**src/rtl/dsky_keycodes.vh**
```
// dsky_keycodes: DSKY key codes (octal) and the 4x5 matrix position-to-code table
`ifndef DSKY_KEYCODES_VH
`define DSKY_KEYCODES_VH
localparam logic [4:0] KEY_NONE   = 5'o00;
localparam logic [4:0] KEY_0      = 5'o20;
localparam logic [4:0] KEY_1      = 5'o01;
localparam logic [4:0] KEY_2      = 5'o02;
localparam logic [4:0] KEY_3      = 5'o03;
localparam logic [4:0] KEY_4      = 5'o04;
localparam logic [4:0] KEY_5      = 5'o05;
localparam logic [4:0] KEY_6      = 5'o06;
localparam logic [4:0] KEY_7      = 5'o07;
localparam logic [4:0] KEY_8      = 5'o10;
localparam logic [4:0] KEY_9      = 5'o11;
localparam logic [4:0] KEY_VERB   = 5'o21;
localparam logic [4:0] KEY_NOUN   = 5'o37;
localparam logic [4:0] KEY_PLUS   = 5'o32;
localparam logic [4:0] KEY_MINUS  = 5'o33;
localparam logic [4:0] KEY_CLR    = 5'o36;
localparam logic [4:0] KEY_KEYREL = 5'o31;
localparam logic [4:0] KEY_ENTR   = 5'o34;
localparam logic [4:0] KEY_RSET   = 5'o22;
// Position index is row*5+col; PRO and the unused slot carry no code.
localparam logic [4:0] POS_PRO    = 5'd9;
localparam logic [4:0] POS_UNUSED = 5'd19;
localparam logic [0:19][4:0] KEY_MAP = {
  KEY_VERB, KEY_NOUN, KEY_PLUS, KEY_MINUS,  KEY_0,
  KEY_7,    KEY_8,    KEY_9,    KEY_CLR,    KEY_NONE,
  KEY_4,    KEY_5,    KEY_6,    KEY_KEYREL, KEY_ENTR,
  KEY_1,    KEY_2,    KEY_3,    KEY_RSET,   KEY_NONE
};
`endif

```
**src/rtl/dsky_key_scanner_pkg.sv**
```systemverilog
// dsky_key_scanner_pkg: shared key codes, FSM states and frame candidate type
package dsky_key_scanner_pkg;
  `include "dsky_keycodes.vh"
  typedef enum logic [1:0] {IDLE, PRESSED, LOCKOUT} state_t;
  typedef struct packed {
    logic       multi;
    logic [4:0] code;
  } cand_t;
endpackage

```
**src/rtl/dsky_key_debounce.sv**
```systemverilog
// dsky_key_debounce: run-length detector flagging a value seen on N consecutive enables
module dsky_key_debounce #(
  parameter int W = 6,
  parameter int N = 8
) (
  input  logic         clk,
  input  logic         rst_n,
  input  logic         en,
  input  logic [W-1:0] din,
  output logic         stable
);
  localparam int CW = $clog2(N + 1);
  logic [W-1:0]  prev;
  logic [CW-1:0] run, run_nxt;
  // stable reflects the value being presented now, so callers act in the same cycle
  always_comb run_nxt = (din == prev) ? ((run == CW'(N)) ? run : run + CW'(1)) : CW'(1);
  assign stable = run_nxt == CW'(N);
  // remember the last value and its run length on each enable
  always_ff @(posedge clk or negedge rst_n)
    if (!rst_n) begin
      prev <= '0;
      run  <= '0;
    end else if (en) begin
      prev <= din;
      run  <= run_nxt;
    end
endmodule

```
**src/rtl/dsky_key_scanner.sv**
```systemverilog
// dsky_key_scanner: scans and debounces the 4x5 DSKY matrix, drives MKEY1..5, PROCEED, KEY_STROBE
module dsky_key_scanner
  import dsky_key_scanner_pkg::*;
#(
  parameter int SCAN_DIV       = 512,
  parameter int DEBOUNCE_SCANS = 8
) (
  input  logic       SIM_CLK,
  input  logic       SIM_RST,
  input  logic [3:0] ROW_n,
  output logic [4:0] COL_n,
  output logic       MKEY1,
  output logic       MKEY2,
  output logic       MKEY3,
  output logic       MKEY4,
  output logic       MKEY5,
  output logic       PROCEED,
  output logic       KEY_STROBE
);
  localparam int DW = $clog2(SCAN_DIV);
  logic          run;
  logic [DW-1:0] div_cnt;
  logic [2:0]    col;
  logic [3:0]    row_m, row_s;
  logic          slot_end, frame_end;
  logic [4:0]    row_code [4];
  logic [3:0]    row_pro;
  logic [2:0]    col_cnt, tot;
  logic [4:0]    col_code, code_any;
  logic [1:0]    acc_n;
  logic [4:0]    acc_code;
  logic          acc_pro, pro_f;
  cand_t         cand;
  logic          key_stable, pro_stable;
  state_t        state, state_nxt;
  logic [4:0]    mkey, mkey_nxt;
  logic          strobe_nxt;

  assign slot_end  = run && div_cnt == DW'(SCAN_DIV - 1);
  assign frame_end = slot_end && col == 3'd4;

  // column sequencer: idle-high in reset, column 0 on the first clock, then rotate every slot
  always_ff @(posedge SIM_CLK or negedge SIM_RST)
    if (!SIM_RST) begin
      run     <= 1'b0;
      div_cnt <= '0;
      col     <= '0;
      COL_n   <= 5'b11111;
    end else if (!run) begin
      run   <= 1'b1;
      COL_n <= 5'b11110;
    end else if (slot_end) begin
      div_cnt <= '0;
      col     <= (col == 3'd4) ? 3'd0 : col + 3'd1;
      COL_n   <= {COL_n[3:0], COL_n[4]};
    end else begin
      div_cnt <= div_cnt + DW'(1);
    end

  // two-stage synchronizer for the asynchronous row lines
  always_ff @(posedge SIM_CLK or negedge SIM_RST)
    if (!SIM_RST) {row_s, row_m} <= 8'hFF;
    else          {row_s, row_m} <= {row_m, ROW_n};

  for (genvar g = 0; g < 4; g++) begin : g_row
    logic [4:0] idx;
    assign idx         = 5'(g * 5) + {2'b00, col};
    assign row_code[g] = (row_s[g] || idx == POS_PRO || idx == POS_UNUSED) ? KEY_NONE : KEY_MAP[idx];
    assign row_pro[g]  = !row_s[g] && idx == POS_PRO;
  end

  // with exactly one coded key in a column the OR of row codes is that code
  assign col_cnt  = 3'(|row_code[0]) + 3'(|row_code[1]) + 3'(|row_code[2]) + 3'(|row_code[3]);
  assign col_code = row_code[0] | row_code[1] | row_code[2] | row_code[3];
  assign tot      = {1'b0, acc_n} + col_cnt;
  assign code_any = (acc_n == 2'd0) ? col_code : acc_code;
  assign pro_f    = acc_pro | col_pro_any();
  assign cand     = '{multi: tot > 3'd1, code: (tot == 3'd1) ? code_any : KEY_NONE};

  function automatic logic col_pro_any();
    return |row_pro;
  endfunction

  // accumulate key count (saturating at 2), code and PRO across the frame
  always_ff @(posedge SIM_CLK or negedge SIM_RST)
    if (!SIM_RST) begin
      acc_n    <= '0;
      acc_code <= '0;
      acc_pro  <= 1'b0;
    end else if (slot_end) begin
      acc_n    <= frame_end ? 2'd0 : (tot > 3'd1) ? 2'd2 : tot[1:0];
      acc_code <= frame_end ? 5'd0 : code_any;
      acc_pro  <= !frame_end && pro_f;
    end

  dsky_key_debounce #(.W($bits(cand_t)), .N(DEBOUNCE_SCANS)) u_key_db (
    .clk(SIM_CLK), .rst_n(SIM_RST), .en(frame_end), .din(cand), .stable(key_stable)
  );

  dsky_key_debounce #(.W(1), .N(DEBOUNCE_SCANS)) u_pro_db (
    .clk(SIM_CLK), .rst_n(SIM_RST), .en(frame_end), .din(pro_f), .stable(pro_stable)
  );

  // FSM state register
  always_ff @(posedge SIM_CLK or negedge SIM_RST)
    if (!SIM_RST) state <= IDLE;
    else          state <= state_nxt;

  // next state: only stable frame-end candidates move the FSM; a new key needs a stable release first
  always_comb
    state_nxt = !(frame_end && key_stable) ? state :
                (state == IDLE) ? ((!cand.multi && cand.code != KEY_NONE) ? PRESSED : IDLE) :
                (cand == '0) ? IDLE :
                (state == PRESSED && !cand.multi && cand.code == mkey) ? PRESSED : LOCKOUT;

  // outputs: code only while PRESSED, strobe only on acceptance
  always_comb begin
    mkey_nxt   = (state_nxt == PRESSED) ? ((state == PRESSED) ? mkey : cand.code) : KEY_NONE;
    strobe_nxt = state == IDLE && state_nxt == PRESSED;
  end

  // registered outputs; PROCEED follows its own debounced level
  always_ff @(posedge SIM_CLK or negedge SIM_RST)
    if (!SIM_RST) begin
      mkey       <= '0;
      KEY_STROBE <= 1'b0;
      PROCEED    <= 1'b0;
    end else begin
      mkey       <= mkey_nxt;
      KEY_STROBE <= strobe_nxt;
      PROCEED    <= (frame_end && pro_stable) ? pro_f : PROCEED;
    end

  assign {MKEY5, MKEY4, MKEY3, MKEY2, MKEY1} = mkey;
endmodule

```
**config.mk**
```make
export PLATFORM = asap7
export DESIGN_NAME = dsky_key_scanner
export DESIGN_NICKNAME = d
export VERILOG_FILES = /design/src/rtl/dsky_key_scanner_pkg.sv /design/src/rtl/dsky_key_debounce.sv /design/src/rtl/dsky_key_scanner.sv
export VERILOG_INCLUDE_DIRS = /design/src /design/src/rtl
export SDC_FILE = /design/constraint.sdc
export NUM_CORES = 1
export LEC_CHECK = 0
export ABC_AREA = 1
export BUFFER_PORTS_ARGS = -buffer_cell BUFx3_ASAP7_75t_R
export CORE_UTILIZATION = 25
export CORNER = TC
export CTS_BUF_LIST = BUFx16f_ASAP7_75t_R
export CTS_CLUSTER_SIZE = 25
export DETAILED_ROUTE_END_ITERATION = 8
export PLACE_DENSITY = 0.38
export SYNTH_ARGS = -nofsm -noshare
export SYNTH_HDL_FRONTEND = slang
export SYNTH_SLANG_ARGS = --single-unit
```
**constraint.sdc**
```tcl
# times in ps, capacitances in fF
create_clock -name SIM_CLK -period 630 [get_ports SIM_CLK]
set_clock_uncertainty 15 [all_clocks]
set_input_delay 63 -clock SIM_CLK [delete_from_list [all_inputs] [get_ports SIM_CLK]]
set_output_delay 63 -clock SIM_CLK [all_outputs]
set_load 1 [all_outputs]
```
* Word-level counts from Yosys, hierarchy flattened
Memory sizes are Yosys's and may differ from the RTL's.
Index checks and enable logic that the tools add are counted.
** Operators by class
- $add $sub $neg :: 11
- Magnitude comparators :: 5
- Equality and inequality tests :: 20
- Mux-type cells :: 32
- Bitwise logic cells :: 8
- Reductions and logical operators :: 33
** Operator list (number)
- 5-bit two-way mux :: 19
- 6-bit >= comparator (second input constant) :: 4
- 4-bit equality test (second input constant) :: 5
- 5-bit OR reduction :: 4
- 4-bit two-way mux :: 4
- 5-bit bitwise OR :: 3
- 1-bit logical AND :: 12
- 2-bit two-way mux :: 6
- 5-bit NOT with 6-bit output :: 2
- 4-bit by 3-bit adder with 5-bit output (first input constant) :: 2
- 5-bit by 4-bit equality test with 1-bit output (second input constant) :: 2
- 5-bit equality test (second input constant) :: 2
- 9-bit by 1-bit adder with 9-bit output (second input constant) :: 1
- 9-bit equality test (second input constant) :: 1
- 9-bit two-way mux :: 1
- 4-bit by 1-bit adder with 4-bit output (second input constant) :: 2
- 6-bit equality test :: 1
- 6-bit zero test :: 1
- 1-bit logical OR :: 6
- 3-bit NOT with 6-bit output :: 1
- 4-bit NOT with 6-bit output :: 1
- 4-bit by 5-bit equality test with 1-bit output (second input constant) :: 1
- 5-bit equality test :: 1
- 1-bit zero test :: 5
- other kinds (20) :: 22
** Storage, ports and cells
- Bits in registers :: 58
- Bits in read-only memories :: 640
- Input port bits :: 6
- Output and inout port bits :: 12
- Logic and storage cells :: 130
- Memories kept :: 4
** Memory list
- (name not given) :: depth 32, bits a word 5, rd ports 1, clocked after Yosys merged registers in 0, write ports 0, line dsky_key_scanner.sv:68 : assign row_code[g] = (row_s[g] || idx == POS_PRO || idx == POS_UNUSED) ? KEY_NONE : KEY_MAP[idx];
- (name not given) :: depth 32, bits a word 5, rd ports 1, clocked after Yosys merged registers in 0, write ports 0, line dsky_key_scanner.sv:68
- (name not given) :: depth 32, bits a word 5, rd ports 1, clocked after Yosys merged registers in 0, write ports 0, line dsky_key_scanner.sv:68
- (name not given) :: depth 32, bits a word 5, rd ports 1, clocked after Yosys merged registers in 0, write ports 0, line dsky_key_scanner.sv:68

* Logic depth before layout (Yosys ltp)
Gate-level depths: netlist of the first run.
- Depth in word-level cells :: 21
- Gate-level depth with buffers :: 17
- Depth with buffers taken out :: 15

* Modules after synthesis
From an unflattened synthesis of the first run, not the netlist that was laid out.
** Second synthesis, totals
- Cell total of the unflattened synthesis :: 362
- Area total of the unflattened synthesis :: 51.992 um2
** Modules (own cells, without submodules)
- dsky_key_scanner :: times used 1, cells each 263, area each 37.150 um2
- dsky_key_debounce (u_key_db) :: times used 1, cells each 64, area each 9.725 um2
- dsky_key_debounce (u_pro_db) :: times used 1, cells each 35, area each 5.118 um2

* Worst setup path after synthesis of the first run
Ideal clock, no wire load.
- Kind :: reg2reg
- Start point :: reg col[0]
- End point :: reg KEY_STROBE
- Arrival time :: 420.8 ps
- Required time :: 586.5 ps
- Path slack :: 165.7 ps
- Cell stages (with the launch flop) :: 17
- Buffers on the path :: 1
- Cell sequence :: DFFASRHQNx1 > BUFx6f > NAND2x2 > OAI21x1 > INVx2 > AOI21x1 > OAI21x1 > INVx2 > NOR2x2 > NAND2x2 > XOR2x2 > NOR2x1 > NAND3x1 > INVx1 > AOI21x1 > NOR2x2 > NOR3x1
** On the way
- Cells in the longest elaborated chain, start to end :: 21
- Elaborated cells on any way between the ends :: 70
** RTL lines
- start: declaration :: line dsky_key_scanner.sv:23 : logic [2:0] col;
- start signal: assignment :: line dsky_key_scanner.sv:54 : col <= (col == 3'd4) ? 3'd0 : col + 3'd1;
- parallel branches: the longest is 18 deep, another holds memory 32 x 5 bit
- 2-bit two-way mux (*) :: line dsky_key_scanner.sv:111 : state_nxt = !(frame_end && key_stable) ? state :
- 2-bit by 1-bit equality test with 1-bit output (*) :: line dsky_key_scanner.sv:119 : strobe_nxt = state == IDLE && state_nxt == PRESSED;
- 1-bit logical AND (*) :: line dsky_key_scanner.sv:119
- named net strobe_nxt :: line dsky_key_scanner.sv:37 : logic strobe_nxt;
- end signal: assignment :: line dsky_key_scanner.sv:130 : KEY_STROBE <= strobe_nxt;
- end: declaration :: line dsky_key_scanner.sv:18 : output logic KEY_STROBE
Mark *: on every way through the listed nets, which the timed path passes. The select of a mux whose other input is x is not followed.
A chain may end at the register's enable or synchronous reset.

* Worst setup path in the final report of the first run
- Start point :: reg col[1]
- End point :: reg mkey[4]
** On the way
- Cells in the longest elaborated chain, start to end :: 21
- Elaborated cells on any way between the ends :: 72
** RTL lines
- parallel branches: the longest is 21 deep, another holds memory 32 x 5 bit
- end signal: assignment :: line dsky_key_scanner.sv:129 : mkey <= mkey_nxt;
- end: declaration :: line dsky_key_scanner.sv:36 : logic [4:0] mkey, mkey_nxt;
Parallel ways; which one is timed is not known. The select of a mux whose other input is x is not followed.

==> impl_metrics.py, run 1 <==
metrics = {
    "pwr": {
        "pwr-share-seq": 0.310,
        "peakVddDrop_uv": 1420,
        "switchingPower_uw": 84.2,
        "p_leak_uw": 0.0462,
        "power_per_cell_area_nw_per_um2": 4550,
        "p_clk_frac": 0.534,
        "swShare": 0.296,
        "p_comb_frac": 0.156,
        "internal-power_uw": 200,
    },
    "clock_network": {
        "cts-root-buf": "BUFx16f",
        "clock_path_buffers": 2,
        "numCtsBuffers": 9,
        "cts_tree": "done",
        "cts_sinks": 58,
        "post-cts-setup-buffers": 0,
        "htreeDepth": 3,
        "clk_latency_ps": 51,
        "clkTransAtPathRegs_ps": 10,
    },
    "place": {
        "port_buffers": 17,
        "post-dp-hpwl_um": 739,
        "place_congestion": 0.535,
        "place_inst": 547,
    },
    "layout": {
        "final_common_cell": "INVx1",
        "diodes": 0,
        "drive_above_1_share": 0.203,
        "final_cell_mix": "INVx1, TIEHIx1, DFFASRHQNx1, NOR2x1, NAND2x1",
        "final_cells": 565,
        "n_fill_cell": 983,
        "fin_nets": 462,
        "fin_util": 0.303,
        "area_growth_pct": 19.0,
    },
    "sta": {
        "setup-violations-final": 0,
        "drv_slew": 0,
        "rsz0062_at_grt": "false",
        "maxSlewHeadroom": 0.591,
        "worst-slew-pin-transition_ps": 131,
        "hold-worst-slack_ps": 15.1,
        "hold_violations": 0,
        "timing.final.crit_share": 0.834,
        "fin_tns_setup_ps": 0,
        "fin_crit_ps": 525,
        "fmax_mhz": 1900,
    },
    "route": {
        "wl_per_cell_um": 1.73,
        "vias": 3261,
        "routed_via_density": 5.77,
        "ant_nets": 0,
        "first_pass_iters": 4,
        "drt-total-wl_um": 975,
        "drt_iter0_markers": 61,
        "drc": 0,
    },
    "logic_synthesis": {
        "synth-seq-cells": 58,
        "synth-compound-area-share": 0.198,
        "synthSimpleGateAreaFrac": 0.240,
        "synth-adder-area-share": 0,
        "ys_top_cells_by_area": "DFFASRHQNx1, XOR2x2, NOR2x1",
        "yosysWarnings": 1,
        "avgSynthCellArea_um2": 0.141,
        "synth_xor_area_frac": 0.0703,
        "synth_top_area_frac": 0.419,
        "synth_top_cell_by_area": "DFFASRHQNx1",
        "ys_types": 27,
        "seq_area_frac_synth": 0.419,
        "synth_comb_area_leader": "simple AND/OR/NAND/NOR gates",
        "syn_inst": 372,
        "netlist_area_um2": 52.5,
    },
    "floorplan": {
        "die_w_um": 16.5,
        "core_area_um2": 206,
        "pin_count": 18,
        "initial_core_util": 0.254,
        "dieArea_um2": 272,
        "fp-row-count": 53,
        "die_h_um": 16.5,
    },
    "min_path": {
        "min-delay-path-class": "input pin to async pin",
    },
    "critical_path": {
        "end_kind": "register",
        "cp_data_required_time_ps": 639,
        "critPathMaxFanout": 10,
        "cpPeakStageDelay_ps": 87,
        "crit_chain": "NAND2x2 -> OAI21x1 -> INVx2 -> AOI21x1 -> OAI21x1 -> INVx2 -> NOR2x2 -> NAND2x2 -> XOR2x2 -> NOR2x1 -> NAND3x1 -> INVx1 -> AOI21x1 -> NOR2x2 -> NOR3x1",
        "arrival_ps": 534,
        "crit_type": "register to register",
        "slowest_stage": "DFFASRHQNx1",
        "cpLargestDelayFamily": "simple AND/OR/NAND/NOR gates",
        "path_buf_inv": 3,
        "crit_path_start_kind": "register",
    },
    "run_status": {
        "status": "completed",
    },
    "global_routing": {
        "grt_max_degree": 33,
        "top_usage_layer": "M2",
        "gr-total-overflow": 0,
        "grt_usage": 0.0487,
        "grt_pass1_vias": 3207,
        "grt_use_m3": 0.0908,
        "grt_pass1_wl_mm": 1.64,
        "use_m4": 0.0187,
        "use_m2": 0.115,
    },
    "run": {
        "drv_cap": 0,
    },
}
==> timing repair <==
item,in CTS,in global routing
hold buffers,4,0
endpoints found under the hold margin,4,0
resized for setup,0,0
==> power by group through the flow <==
stage | Sequential, uW | Combinational (uW) | Clock [uW]
final | 88.1 | 44.4 | 152
after global routing | 88.6 | 47.4 | 159
after CTS | 88.3 | 44.8 | 155
after detailed placement | 89.5 | 44.4 | 0
after global placement | 89.5 | 44.2 | 0
after floorplan | 88.5 | 38.2 | 0
==> stage by stage <==
step	power [uW]	worst slack [ps]	instance area [um^2]
global placement	134	107	58.9
floorplan	127	166	55.0
finish	284	105	62.4
global route	295	79.3	62.4
CTS	289	106	62.4
detailed placement	134	104	58.9
==> final timing paths <==
check                                  endpoint  slack [ps]               start  depth (start not counted)
min in group SIM_CLK         row_m[3]$_DFF_PN1_          15            ROW_n[3]                          2
hold reg to reg              row_s[2]$_DFF_PN1_          32  row_m[2]$_DFF_PN1_                          1
hold / removal               state[1]$_DFF_PN0_          15             SIM_RST                          1
max in group asynchronous  COL_n[0]$_DFFE_PN1P_         458             SIM_RST                          2
setup reg to reg            mkey[4]$_DFFE_PN0P_         105  col[1]$_DFFE_PN0P_                         15
setup / recovery            mkey[4]$_DFFE_PN0P_         105  col[1]$_DFFE_PN0P_                         15
==> routing by layer <==
metal  up-vias  wire, um
M1        1303         -
M5           0        21
M4          16        47
M7           -         0
M3          80       454
M6           0         0
M2        1862       450
==> area by class of cell <==
class                   instances  area (um^2)  area share
repair buffers                 23         1.95      0.0313
tie cells                      59         2.58      0.0413
well taps                     106         3.09      0.0495
flip-flops and latches         58         22.0       0.352
multi-input cells             238         26.6       0.427
clock buffers                   9         2.89      0.0462
clock inverters                 5        0.321     0.00514
inverters                      67         2.99      0.0479
==> cells by family after synthesis <==
logic type / count (synthesis)
and+or+nand+nor: 122
AOI/OAI and AO/OA: 93
buffers and inverters: 75
DFF: 58
xor gates and xnor gates: 23
other: 1
==> cell usage after synthesis, drive strengths merged <==
cell type / instances
INV: 67
DFFASRHQN: 58
NOR2: 41
NAND2: 29
AO21: 26
AOI21: 21
XOR2: 21
OAI21: 18
AND3: 16
AND2: 12
NAND3: 12
OA21: 11
NOR3: 9
BUF: 8
AO22: 6
AOI22: 6
AOI211: 2
OAI22: 2
OR3: 2
XNOR2: 2
AND5: 1
AO32: 1
TIEHI: 1
==> registers in the layout, summed over array words and instances (netlist names), 2 cells and up <==
register	count
div_cnt	9
u_key_db.prev	6
COL_n	5
acc_code	5
mkey	5
row_m	4
row_s	4
u_key_db.run	4
u_pro_db.run	4
col	3
acc_n	2
state	2
No activity file was read; power rests on OpenSTA's default activity.
==> run 2: changes to the inputs <==
--- a/config.mk
+++ b/config.mk
@@ -6,14 +6,14 @@
 export SDC_FILE = /design/constraint.sdc
 export NUM_CORES = 1
 export LEC_CHECK = 0
-export ABC_AREA = 1
+export ABC_AREA = 0
 export BUFFER_PORTS_ARGS = -buffer_cell BUFx3_ASAP7_75t_R
 export CORE_UTILIZATION = 25
 export CORNER = TC
 export CTS_BUF_LIST = BUFx16f_ASAP7_75t_R
 export CTS_CLUSTER_SIZE = 25
 export DETAILED_ROUTE_END_ITERATION = 8
-export PLACE_DENSITY = 0.38
+export PLACE_DENSITY = 0.39
 export SYNTH_ARGS = -nofsm -noshare
 export SYNTH_HDL_FRONTEND = slang
 export SYNTH_SLANG_ARGS = --single-unit
==> constraint.sdc (replaced) <==
# times in ps, capacitances in fF
create_clock -name SIM_CLK -period 420 [get_ports SIM_CLK]
set_clock_uncertainty 15 [all_clocks]
set_input_delay 42 -clock SIM_CLK [delete_from_list [all_inputs] [get_ports SIM_CLK]]
set_output_delay 42 -clock SIM_CLK [all_outputs]
set_load 1 [all_outputs]
==> run 2 against run 1 <==
- the run now ends with negative setup slack unresolved
- global-route usage increased by 0.29 points
- sequential power increased by 52%
- critical path depth decreased by 5
- critical path type unchanged
- sequential share of layout area decreased by 1.3 points
- total power increased by 48%
- via count increased by 11%
- first-iteration DRC count increased by 57%
- sequential cell count unchanged
- final cell count increased by 3.2%
- register-to-register slack got worse by 110 ps
- largest power group unchanged
- cell area increased by 3.9%
- largest cell class unchanged
- clock power increased by 49%
==> impl_metrics.py, run 2 <==
metrics = {
    "layout": {
        "final_cell_mix": "BUFx3, TIEHIx1, DFFASRHQNx1, INVx1, AO21x1",
        "diodes": 0,
        "fin_nets": 483,
        "final_area_um2": 64.9,
        "top_regs": "div_cnt (9), u_key_db.prev (6)",
        "ff_latch_area_um2": 22.0,
        "final_cells": 583,
        "final_common_cell": "BUFx3",
        "multi_input_area_um2": 25.0,
        "fin_util": 0.336,
        "drive_above_1_share": 0.378,
        "regMostFlops": "div_cnt",
        "n_fill_cell": 946,
        "area_growth_pct": 30.3,
        "largest_reg_flops": 9,
    },
    "clock_network": {
        "htreeDepth": 3,
        "cts-root-buf": "BUFx16f",
        "cts_sinks": 58,
        "cts_tree": "done",
        "clk_latency_ps": 47,
        "numCtsBuffers": 9,
        "clkTransAtPathRegs_ps": 10,
        "clock_path_buffers": 2,
    },
    "critical_path": {
        "end_kind": "register",
        "arrival_ps": 435,
        "cpPeakStageDelay_ps": 72,
        "critPathMostFrequentCell": "AND4x2",
        "r2r-start": "col[1]$_DFFE_PN0P_",
        "cp_data_required_time_ps": 431,
        "rr_worst_depth": 10,
        "crit_path_start_kind": "register",
        "critPathMaxFanout": 7,
        "slowest_stage": "DFFASRHQNx1",
        "rr_endpoint": "mkey[0]$_DFFE_PN0P_",
        "crit_path_start": "col[1]$_DFFE_PN0P_",
        "crit_chain": "BUFx6f -> AO21x1 -> AO32x1 -> OR4x1 -> AOI22x1 -> OA211x2 -> AND4x2 -> AND5x2 -> AO21x2 -> AND4x2",
        "crit_type": "register to register",
        "rrSetupSlack_ps": -4,
    },
    "sta": {
        "timing.final.crit_share": 1.01,
        "drv_slew": 0,
        "fmax_mhz": 2360,
        "worst-slew-pin-transition_ps": 154,
        "setup-violations-final": 5,
        "rsz0062_at_grt": "true",
        "worst_slack_ps": -3.50,
        "maxSlewHeadroom": 0.518,
        "hold_violations": 0,
        "fin_crit_ps": 424,
    },
    "global_routing": {
        "grt_usage": 0.0516,
        "grt_max_degree": 43,
        "grt_pass1_wl_mm": 1.72,
        "grt_pass1_vias": 3345,
        "gr-total-overflow": 0,
    },
    "run": {
        "drv_cap": 0,
    },
    "route": {
        "ant_nets": 0,
        "routed_via_density": 6.20,
        "drt_iter0_markers": 96,
        "drc": 0,
        "drt-total-wl_mm": 1.06,
        "vias": 3614,
        "first_pass_iters": 6,
        "wl_per_cell_um": 1.82,
    },
    "floorplan": {
        "fp-row-count": 51,
        "core_area_um2": 193,
        "pin_count": 18,
        "initial_core_util": 0.258,
        "die_h_um": 16.1,
        "die_w_um": 16.1,
        "dieArea_um2": 260,
    },
    "pwr": {
        "power_per_cell_area_nw_per_um2": 6500,
        "swShare": 0.277,
        "p_clk_frac": 0.539,
        "internal-power_uw": 305,
        "switchingPower_uw": 117,
        "peakVddDrop_uv": 2410,
        "pwr-share-seq": 0.318,
        "p_leak_uw": 0.0570,
        "p_comb_frac": 0.143,
    },
    "place": {
        "post-dp-hpwl_um": 770,
        "port_buffers": 17,
        "place_inst": 550,
        "place_congestion": 0.560,
        "placed_area_um2": 59.7,
    },
    "logic_synthesis": {
        "synth_top_cell_by_area": "DFFASRHQNx1",
        "synth-seq-cells": 58,
        "synth_top_area_frac": 0.442,
        "ys_top_cells_by_area": "DFFASRHQNx1, AO21x1, AND2x2",
        "avgSynthCellArea_um2": 0.146,
        "syn_inst": 342,
        "synth-main-ff-cell": "DFFASRHQNx1",
        "ys_types": 42,
        "synth.most_common_cell": "DFFASRHQNx1",
        "netlist_area_um2": 49.8,
        "yosysWarnings": 1,
        "seq_area_frac_synth": 0.442,
        "yosys-top-cells-count": "DFFASRHQNx1, INVx1, AO21x1",
        "async_flop_share": 1.00,
    },
    "min_path": {
        "min-delay-path-class": "input pin to async pin",
    },
    "run_status": {
        "violations": "negative setup slack",
        "status": "finished with violations",
    },
}
-- run 2: metrics by stage --
stage / hold WS (ps) / worst slack [ps] / total power [uW] / setup TNS [ps]
after floorplan: 0.332 / 3.83 / 177 / 0
after global placement: 31.1 / -4.80 / 194 / -22.5
after detailed placement: 31.1 / -7.31 / 194 / -32.7
after CTS: 0.0585 / -3.70 / 426 / -21.2
after global routing: 13.4 / -13.3 / 438 / -114
final: 14.8 / -3.50 / 422 / -16.2
-- run 2: kinds of logic (layout without fill, tap and decap cells) --
| logic type | count (synthesis) | after routing | share of synthesized area |
|---|---|---|---|
| DFF | 58 | 58 | 0.442 |
| AOI/OAI and AO/OA | 101 | 101 | 0.235 |
| adders and majority gates | 1 | 1 | 0.00264 |
| other | 1 | 59 | 0.000878 |
| and+or+nand+nor | 114 | 114 | 0.217 |
| buffers and inverters | 54 | 135 | 0.0600 |
| xor gates and xnor gates | 13 | 13 | 0.0428 |
-- run 2: power groups by stage --
stage | Sequential (uW) | Combinational (uW) | Clock, uW
2_1_floorplan | 135 | 42.3 | 0
6_report | 134 | 60.5 | 227
4_1_cts | 135 | 59.7 | 232
3_3_place_gp | 136 | 57.4 | 0
3_5_place_dp | 136 | 57.6 | 0
5_1_grt | 135 | 63.9 | 238
-- run 2: cell type report --
cell class,count,share of cell area
clock buffer,9,0.0445
clock inverter,6,0.00517
inverter,40,0.0279
multi-input combinational,229,0.385
sequential,58,0.339
tap,102,0.0458
tie,59,0.0398
timing repair buffer,80,0.113
-- run 2: what timing repair did --
item / in CTS / in global routing
hold endpoints to repair: 4 / 1
setup buffers: 3 / 6
resized for setup: 2 / 10
hold buffers: 8 / 1
setup endpoints to repair: 7 / 11
pin swaps: 6 / 17
-- run 2: layer usage --
metal	GRT usage	vias up	wire [um]
M6	0	0	0
M2	0.123	2086	457
M1	-	1398	-
M5	0.0182	0	26
M3	0.0993	109	529
M7	0	-	0
M4	0.0124	21	47
-- run 2: how the worst max path moves through the flow --
stage | end | slack, ps
6_report | mkey[0]$_DFFE_PN0P_ | -4
5_1_grt | mkey[2]$_DFFE_PN0P_ | -13
4_1_cts | mkey[0]$_DFFE_PN0P_ | -4
3_5_place_dp | mkey[2]$_DFFE_PN0P_ | -7
3_3_place_gp | mkey[0]$_DFFE_PN0P_ | -5
2_1_floorplan | mkey[0]$_DFFE_PN0P_ | 4
-- run 2: critical path, delay by kind of cell (launching register included) --
family                 cells  cell delay, ps
AO/OA/AOI/OAI              5             127
buffers and inverters      1              30
flip-flops                 1              72
AND/OR/NAND/NOR            4             157
==> run 3: changes to the inputs <==
--- a/config.mk
+++ b/config.mk
@@ -13,7 +13,7 @@
 export CTS_BUF_LIST = BUFx16f_ASAP7_75t_R
 export CTS_CLUSTER_SIZE = 25
 export DETAILED_ROUTE_END_ITERATION = 8
-export PLACE_DENSITY = 0.39
+export PLACE_DENSITY = 0.38
 export SYNTH_ARGS = -nofsm -noshare
 export SYNTH_HDL_FRONTEND = slang
 export SYNTH_SLANG_ARGS = --single-unit
==> constraint.sdc (replaced) <==
# times in ps, capacitances in fF
create_clock -name SIM_CLK -period 390 [get_ports SIM_CLK]
set_clock_uncertainty 15 [all_clocks]
set_input_delay 39 -clock SIM_CLK [delete_from_list [all_inputs] [get_ports SIM_CLK]]
set_output_delay 39 -clock SIM_CLK [all_outputs]
set_load 1 [all_outputs]
==> run 3 against run 2 <==
- the run ends with negative hold slack, negative setup slack unresolved
- sequential cell count stayed put
- die area stayed put
- setup slack worse by 26 ps
- routed wire length hardly changed
- fmax is 0.86% higher
- global-route usage hardly changed
- critical path type unchanged
- critical endpoint unchanged
- highest routed layer unchanged
==> impl_metrics.py, run 3 (synthesized netlist as in run 2, its figures left out) <==
metrics = {
    "critical_path": {
        "crit_type": "register to register",
        "crit_chain": "BUFx6f -> AO21x1 -> AO32x1 -> OR4x1 -> AOI22x1 -> OA211x2 -> AND4x2 -> AND5x2 -> AO21x2 -> AND4x2",
        "slowest_stage": "DFFASRHQNx1",
        "arrival_ps": 432,
        "rrSetupSlack_ps": -30,
        "rr_endpoint": "mkey[0]$_DFFE_PN0P_",
        "end_kind": "register",
        "path_buf_inv": 1,
        "critPathMaxFanout": 7,
        "crit_path_start_kind": "register",
        "cpLargestDelayFamily": "simple AND/OR/NAND/NOR gates",
        "r2r-start": "col[1]$_DFFE_PN0P_",
        "cp_data_required_time_ps": 402,
        "rr_worst_depth": 10,
        "critPathMostFrequentCell": "AND4x2",
        "cpPeakStageDelay_ps": 71,
    },
    "layout": {
        "n_fill_cell": 965,
        "final_common_cell": "BUFx3",
        "final_area_um2": 66.0,
        "top_regs": "div_cnt (9), u_key_db.prev (6)",
        "regMostFlops": "div_cnt",
        "final_cell_mix": "BUFx3, TIEHIx1, DFFASRHQNx1, INVx1, AO21x1",
        "fin_nets": 491,
        "largest_reg_flops": 9,
        "diodes": 0,
        "drive_above_1_share": 0.394,
        "area_growth_pct": 32.6,
    },
    "clock_network": {
        "clock_path_buffers": 2,
        "cts-root-buf": "BUFx16f",
        "htreeDepth": 3,
        "cts_tree": "done",
        "clkTransAtPathRegs_ps": 10,
        "numCtsBuffers": 9,
        "clk_latency_ps": 48,
        "cts_sinks": 58,
    },
    "sta": {
        "rsz0062_at_grt": "true",
        "fin_crit_ps": 420,
        "hold-worst-slack_ps": -0.422,
        "hold_violations": 1,
        "drv_slew": 0,
        "timing.final.crit_share": 1.08,
        "worst-slew-pin-transition_ps": 173,
        "maxSlewHeadroom": 0.459,
        "worst_slack_ps": -29.9,
        "setup-violations-final": 11,
        "fmax_mhz": 2380,
    },
    "pwr": {
        "peakVddDrop_uv": 2330,
        "power_per_cell_area_nw_per_um2": 7120,
        "internal-power_uw": 335,
        "swShare": 0.288,
        "p_comb_frac": 0.148,
        "switchingPower_uw": 136,
        "pwr-share-seq": 0.303,
        "p_clk_frac": 0.548,
        "p_leak_uw": 0.0592,
    },
    "route": {
        "wl_per_cell_um": 1.79,
        "vias": 3625,
        "ant_nets": 0,
        "drc": 0,
        "first_pass_iters": 3,
        "drt_iter0_markers": 73,
        "routed_via_density": 6.12,
        "drt-total-wl_mm": 1.06,
        "dr_wl_m4_um": 34,
        "wl_m3_um": 528,
        "wl_m2_um": 468,
    },
    "place": {
        "port_buffers": 17,
        "placed_area_um2": 60.6,
        "post-dp-hpwl_um": 780,
        "dp_slack_ps": -34.6,
        "place_congestion": 0.556,
    },
    "global_routing": {
        "grt_usage": 0.0520,
        "grt_max_degree": 49,
        "gr-total-overflow": 0,
        "grt_pass1_vias": 3424,
        "grt_pass1_wl_mm": 1.72,
    },
    "floorplan": {
        "die_w_um": 16.1,
        "die_h_um": 16.1,
        "core_area_um2": 193,
        "pin_count": 18,
        "initial_core_util": 0.258,
        "fp-row-count": 51,
        "dieArea_um2": 260,
    },
    "run_status": {
        "status": "finished with violations",
        "violations": "negative hold slack, negative setup slack",
    },
    "run": {
        "drv_cap": 0,
    },
    "min_path": {
        "min-delay-path-class": "input pin to async pin",
    },
}
run 3: layout make-up:
class	count	area, um^2	share of cell area
Clock buffer	9	2.89	0.0437
Inverter	40	1.82	0.0276
Sequential cell	58	22.0	0.333
Timing Repair Buffer	88	8.09	0.123
Multi-Input combinational cell	229	25.1	0.381
Clock inverter	7	0.554	0.00839
Tie cell	59	2.58	0.0391
Tap cell	102	2.97	0.0450
run 3: worst register-to-register path, stage by stage, from the launching register on:
cell and delay (ps):
DFFASRHQNx1 71, BUFx6f 29, AO21x1 21, AO32x1 29
OR4x1 45, AOI22x1 19, OA211x2 28, AND4x2 36
AND5x2 36, AO21x2 32, AND4x2 38
run 3: worst max path at each step:
stage	startpoint	end	cells after the start
3_3_place_gp	col[1]$_DFFE_PN0P_	mkey[4]$_DFFE_PN0P_	10
6_report	col[1]$_DFFE_PN0P_	mkey[0]$_DFFE_PN0P_	10
2_1_floorplan	col[2]$_DFFE_PN0P_	mkey[0]$_DFFE_PN0P_	10
5_1_grt	col[1]$_DFFE_PN0P_	mkey[2]$_DFFE_PN0P_	10
4_1_cts	col[1]$_DFFE_PN0P_	mkey[0]$_DFFE_PN0P_	10
3_5_place_dp	col[1]$_DFFE_PN0P_	mkey[0]$_DFFE_PN0P_	10
run 3: power groups by stage:
stage	logic (uW)	registers [uW]	clock network [uW]
6_report	69.8	143	258
5_1_grt	73.8	144	269
4_1_cts	69.9	143	263
3_5_place_dp	66.4	145	0
3_3_place_gp	66.3	145	0
2_1_floorplan	46.0	145	0
run 3: per-stage QoR:
step	total power [uW]	util	setup TNS (ps)	hold WS, ps	instances
3_3_place_gp	211	0.313	-302	28.0	557
4_1_cts	476	0.341	-258	2.52	592
2_1_floorplan	191	-	-162	-2.67	400
5_1_grt	486	0.342	-369	3.50	592
6_report	470	0.342	-245	-0.422	592
3_5_place_dp	211	0.313	-316	28.1	557
run 3: metal layers:
layer	up-vias	global-route usage	part of all wire
M1	1413	-	-
M2	2112	0.119	0.44
M3	77	0.103	0.50
M4	23	0.0129	0.032
M5	0	0.0196	0.027
M6	0	0	0
M7	-	0	0
run 3: repair_timing:
action,CTS,global route
gates resized for setup,9,4
hold buffers,8,0
pin swaps,15,1
gates cloned,2,0
setup endpoints to repair,12,12
endpoints found under the hold margin,4,0
setup buffers,9,0
